### src/rtl/counter_seq.sv
// Armed up/down counter: counts user steps in RUN, stops in DONE on a terminal-count match.
// One-cycle latency from inputs to registered outputs; no backpressure, every qualifying step is taken.
module counter_seq #(
   parameter int WIDTH    = 4,
   parameter bit MODE_SAT = 1'b0
) (
   input  logic             clk,
   input  logic             R,
   input  logic             start,
   input  logic             clr,
   input  logic             ld,
   input  logic [WIDTH-1:0] ld_val,
   input  logic             E,
   input  logic             dir,
   input  logic [WIDTH-1:0] data,
   output logic [WIDTH-1:0] cnt,
   output logic             tc,
   output logic             ovf,
   output logic             busy,
   output logic             done
);

   typedef enum logic [1:0] {
      IDLE = 2'd0,
      RUN  = 2'd1,
      DONE = 2'd2
   } state_t;

   localparam logic [WIDTH-1:0] CNT_MAX = '1;
   localparam logic [WIDTH-1:0] CNT_ONE = WIDTH'(1);

   state_t           state, state_nxt;
   logic [WIDTH-1:0] cnt_nxt;
   logic [WIDTH-1:0] cnt_step;
   logic             tc_nxt, ovf_nxt;
   logic             at_bound;

   // Boundary is direction-dependent: all-ones going up, zero going down.
   assign at_bound = dir ? (cnt == CNT_MAX) : (cnt == '0);

   always_comb begin
      if (at_bound && MODE_SAT) begin
         cnt_step = cnt;
      end else if (dir) begin
         cnt_step = cnt + CNT_ONE;
      end else begin
         cnt_step = cnt - CNT_ONE;
      end
   end

   always_comb begin
      state_nxt = state;
      cnt_nxt   = cnt;
      tc_nxt    = 1'b0;
      ovf_nxt   = 1'b0;
      if (clr) begin
         state_nxt = IDLE;
         cnt_nxt   = '0;
      end else if (ld) begin
         cnt_nxt = ld_val;
      end else begin
         case (state)
            IDLE, DONE: begin
               if (start) begin
                  state_nxt = RUN;
                  cnt_nxt   = '0;
               end
            end
            RUN: begin
               // start re-arms the run and takes precedence over a step.
               if (start) begin
                  cnt_nxt = '0;
               end else if (E) begin
                  cnt_nxt = cnt_step;
                  ovf_nxt = at_bound;
                  if (cnt == data) begin
                     tc_nxt    = 1'b1;
                     state_nxt = DONE;
                  end
               end
            end
            default: begin
               state_nxt = IDLE;
               cnt_nxt   = '0;
            end
         endcase
      end
   end

   always_ff @(posedge clk) begin
      if (!R) begin
         state <= IDLE;
         cnt   <= '0;
         tc    <= 1'b0;
         ovf   <= 1'b0;
      end else begin
         state <= state_nxt;
         cnt   <= cnt_nxt;
         tc    <= tc_nxt;
         ovf   <= ovf_nxt;
      end
   end

   assign busy = (state == RUN);
   assign done = (state == DONE);

endmodule

### config.mk
export PLATFORM = asap7
export DESIGN_NAME = counter_seq
export DESIGN_NICKNAME = d
export VERILOG_FILES = /design/src/rtl/counter_seq.sv
export SDC_FILE = /design/constraint.sdc
export NUM_CORES = 1
export LEC_CHECK = 0
export BUFFER_PORTS_ARGS = -buffer_cell BUFx2_ASAP7_75t_R
export CORE_UTILIZATION = 53
export CORNER = BC
export DETAILED_ROUTE_END_ITERATION = 7
export GPL_ROUTABILITY_DRIVEN = 0
export PLACE_DENSITY_LB_ADDON = 0.3
export REMOVE_ABC_BUFFERS = 1
export SLEW_MARGIN = 30
export SYNTH_ARGS = -nofsm -noshare
export SYNTH_HDL_FRONTEND = slang
export SYNTH_SLANG_ARGS = --single-unit
### constraint.sdc
# times in ps, capacitances in fF
create_clock -name clk -period 290 [get_ports clk]
set_clock_uncertainty 5 [all_clocks]
set_input_delay 43.5 -clock clk [delete_from_list [all_inputs] [get_ports clk]]
set_output_delay 43.5 -clock clk [all_outputs]
set_load 2 [all_outputs]
==> impl_metrics.ini <==
[status]
outcome = complete, no violations

[timing]
min_period_ps = 187
slew_headroom_pct = 84.6
finalSetupViolCount = 0
whs_ps = 26.7
fmax_ghz = 5.35
worstMarginPinSlew_ps = 49.3
hold_viol_final = 0
fin_crit_sh_pct = 64.5
drv_slew = 0
rsz0062_at_grt = false
tns_ps = 0

[route]
antenna_left = 0
vias_per_cell = 6.63
drt-total-wl_um = 193
dr.pass1.iters = 2
vias = 782
drc = 0
drtIter0Drc = 8
wl_per_cell_um = 1.64

[setup_path]
crit_path_max_incr_delay_ps = 55
r2r-end = cnt[2]
worstSetupStartpoint = cnt[0]
cp_cell_sequence = FAx1 -> XNOR2x2 -> OR5x1 -> OAI21x1 -> AO32x1
cp.arrival_ps = 203
cp_slowest_cell = DFFHQNx1
path_buf_inv = 0
end_kind = flip-flop
required_ps = 306
path_class = flip-flop to flip-flop
cp_max_fo = 6
rr_startpoint = cnt[0]
reg2reg_slack_ps = 103
reg2reg_depth = 5
cp-start-kind = flip-flop
path_delay_family = flip-flops

[cells_and_area]
drive_gt1_share_pct = 57.8
areaGrowthSynthToFinish_pct = 29.0
instances_no_fill = 118
fillers = 88
diodes = 0
nets = 108

[floorplan]
start_util_pct = 56.9
dieHeight_um = 6.03
ios = 23
dieArea_um2 = 36.3
fp.dieW_um = 6.03
rows = 14
core_um2 = 15.1

[clocking]
numCtsBuffers = 3
cts_sinks = 8
clk_path_buf_depth = 2
cts_hold_buf = 0
clkSlewWorstSetupHoldPaths_ps = 12
cts_max_level = 1
tritoncts = built
cts_setup_buffers = 0
clk_latency_ps = 28
cts-root-buf = BUFx2
cts_resized = 0

[place]
dp.cells = 115
portBuffers = 22
dp_hpwl_um = 157

[synthesis]
yosysSeqAreaShare_pct = 27.1
synth_area_um2 = 8.60
synth_top_cell_area_share_pct = 27.1
netlist_top_cells_area = DFFHQNx1, XOR2x2, OA31x2
synth.distinct_cells = 27
ys_async_sr_fraction_pct = 0
synth_cells = 66
synth_seq_cells = 8
syn_avg_cell_area_um2 = 0.130
ys_warn_count = 1
synth_area_leader_cell = DFFHQNx1
synth_flop_cell = DFFHQNx1
synthTopCellsByCount = DFFHQNx1, INVx1, AND4x1, INVx2, XOR2x2

[worst_hold_path]
worstHoldPathCells = 2
hp-start = E
hold_end = ovf
hold_class = primary input to flip-flop

[grt]
grt_pass1_wl_um = 315
grt_pass1_vias = 747
overflow = 0
gr-usage-all-layers_pct = 7.23
grt_max_degree = 10

[power]
ir_worst_vdd_uv = 3110
leakagePower_uw = 0.00672
power_per_cell_area_nw_per_um2 = 8820

[run]
drv_cap = 0
through the flow:
step | total power (uW) | utilization (%) | setup slack [ps] | cell area (um^2)
after global routing | 100 | 73.5 | 98.0 | 11.1
after detailed placement | 70.8 | 72.0 | 97.7 | 10.9
final | 97.8 | 73.5 | 103 | 11.1
after floorplan | 61.9 | - | 104 | 8.46
after CTS | 97.5 | 73.5 | 103 | 11.1
after global placement | 70.5 | 72.0 | 102 | 10.9
per-layer routing:
metal / global-route usage [%] / up-vias / share of wire [%] / wire length [um]
M7: 0 / - / 0 / 0
M5: 5.40 / 0 / 7.8 / 15
M2: 14.5 / 401 / 33 / 63
M4: 2.63 / 15 / 13 / 25
M3: 13.2 / 75 / 46 / 88
M1: - / 291 / - / -
M6: 0 / 0 / 0 / 0
layout by cell type, fill, tap and decap left out, types with 3 or more instances in the layout:
cell type and instances:
AND3x1 3, OA21x2 3, XOR2x2 4, OA211x2 3
INVx2 4, DFFHQNx1 8, BUFx2 25, AND4x1 4
INVx1 8, AND2x2 3
power by group:
| group | switching [uW] | total (uW) | internal [uW] |
|---|---|---|---|
| registers | 1.90 | 44.9 | 43.0 |
| logic | 11.2 | 24.9 | 13.8 |
| clock network | 14.2 | 28.0 | 13.9 |
| total | 27.2 | 97.8 | 70.6 |
how the worst max path moves through the flow:
stage	to	slack (ps)	depth (start not counted)
after global placement	cnt[2]	102	6
final	cnt[2]	103	5
after detailed placement	cnt[2]	98	5
after global routing	cnt[2]	98	5
after CTS	cnt[2]	103	5
after floorplan	cnt[2]	104	5
final cells by class:
type / count / area (um^2) / area share, %
tap: 28 / 0.816 / 7.36
clock buffer: 3 / 0.219 / 1.97
sequential: 8 / 2.33 / 21.0
timing repair buffer: 22 / 1.60 / 14.5
multi-input combinational: 45 / 5.54 / 49.9
inverter: 12 / 0.583 / 5.26
state kept, by name (all words and copies together) (netlist names):
signal and flops:
tc 1, ovf 1, state 2, cnt 4
cell families (layout without fill, tap and decap cells):
| kind of cell | count (synthesis) | count (layout) | share of synthesized area [%] |
|---|---|---|---|
| buf+inv | 13 | 37 | 8.47 |
| xor+xnor | 5 | 5 | 9.32 |
| compound gates | 17 | 17 | 25.8 |
| flops | 8 | 8 | 27.1 |
| fa+ha+maj | 1 | 1 | 2.37 |
| simple gates | 22 | 22 | 26.9 |
No activity file was read; power rests on OpenSTA's default activity.
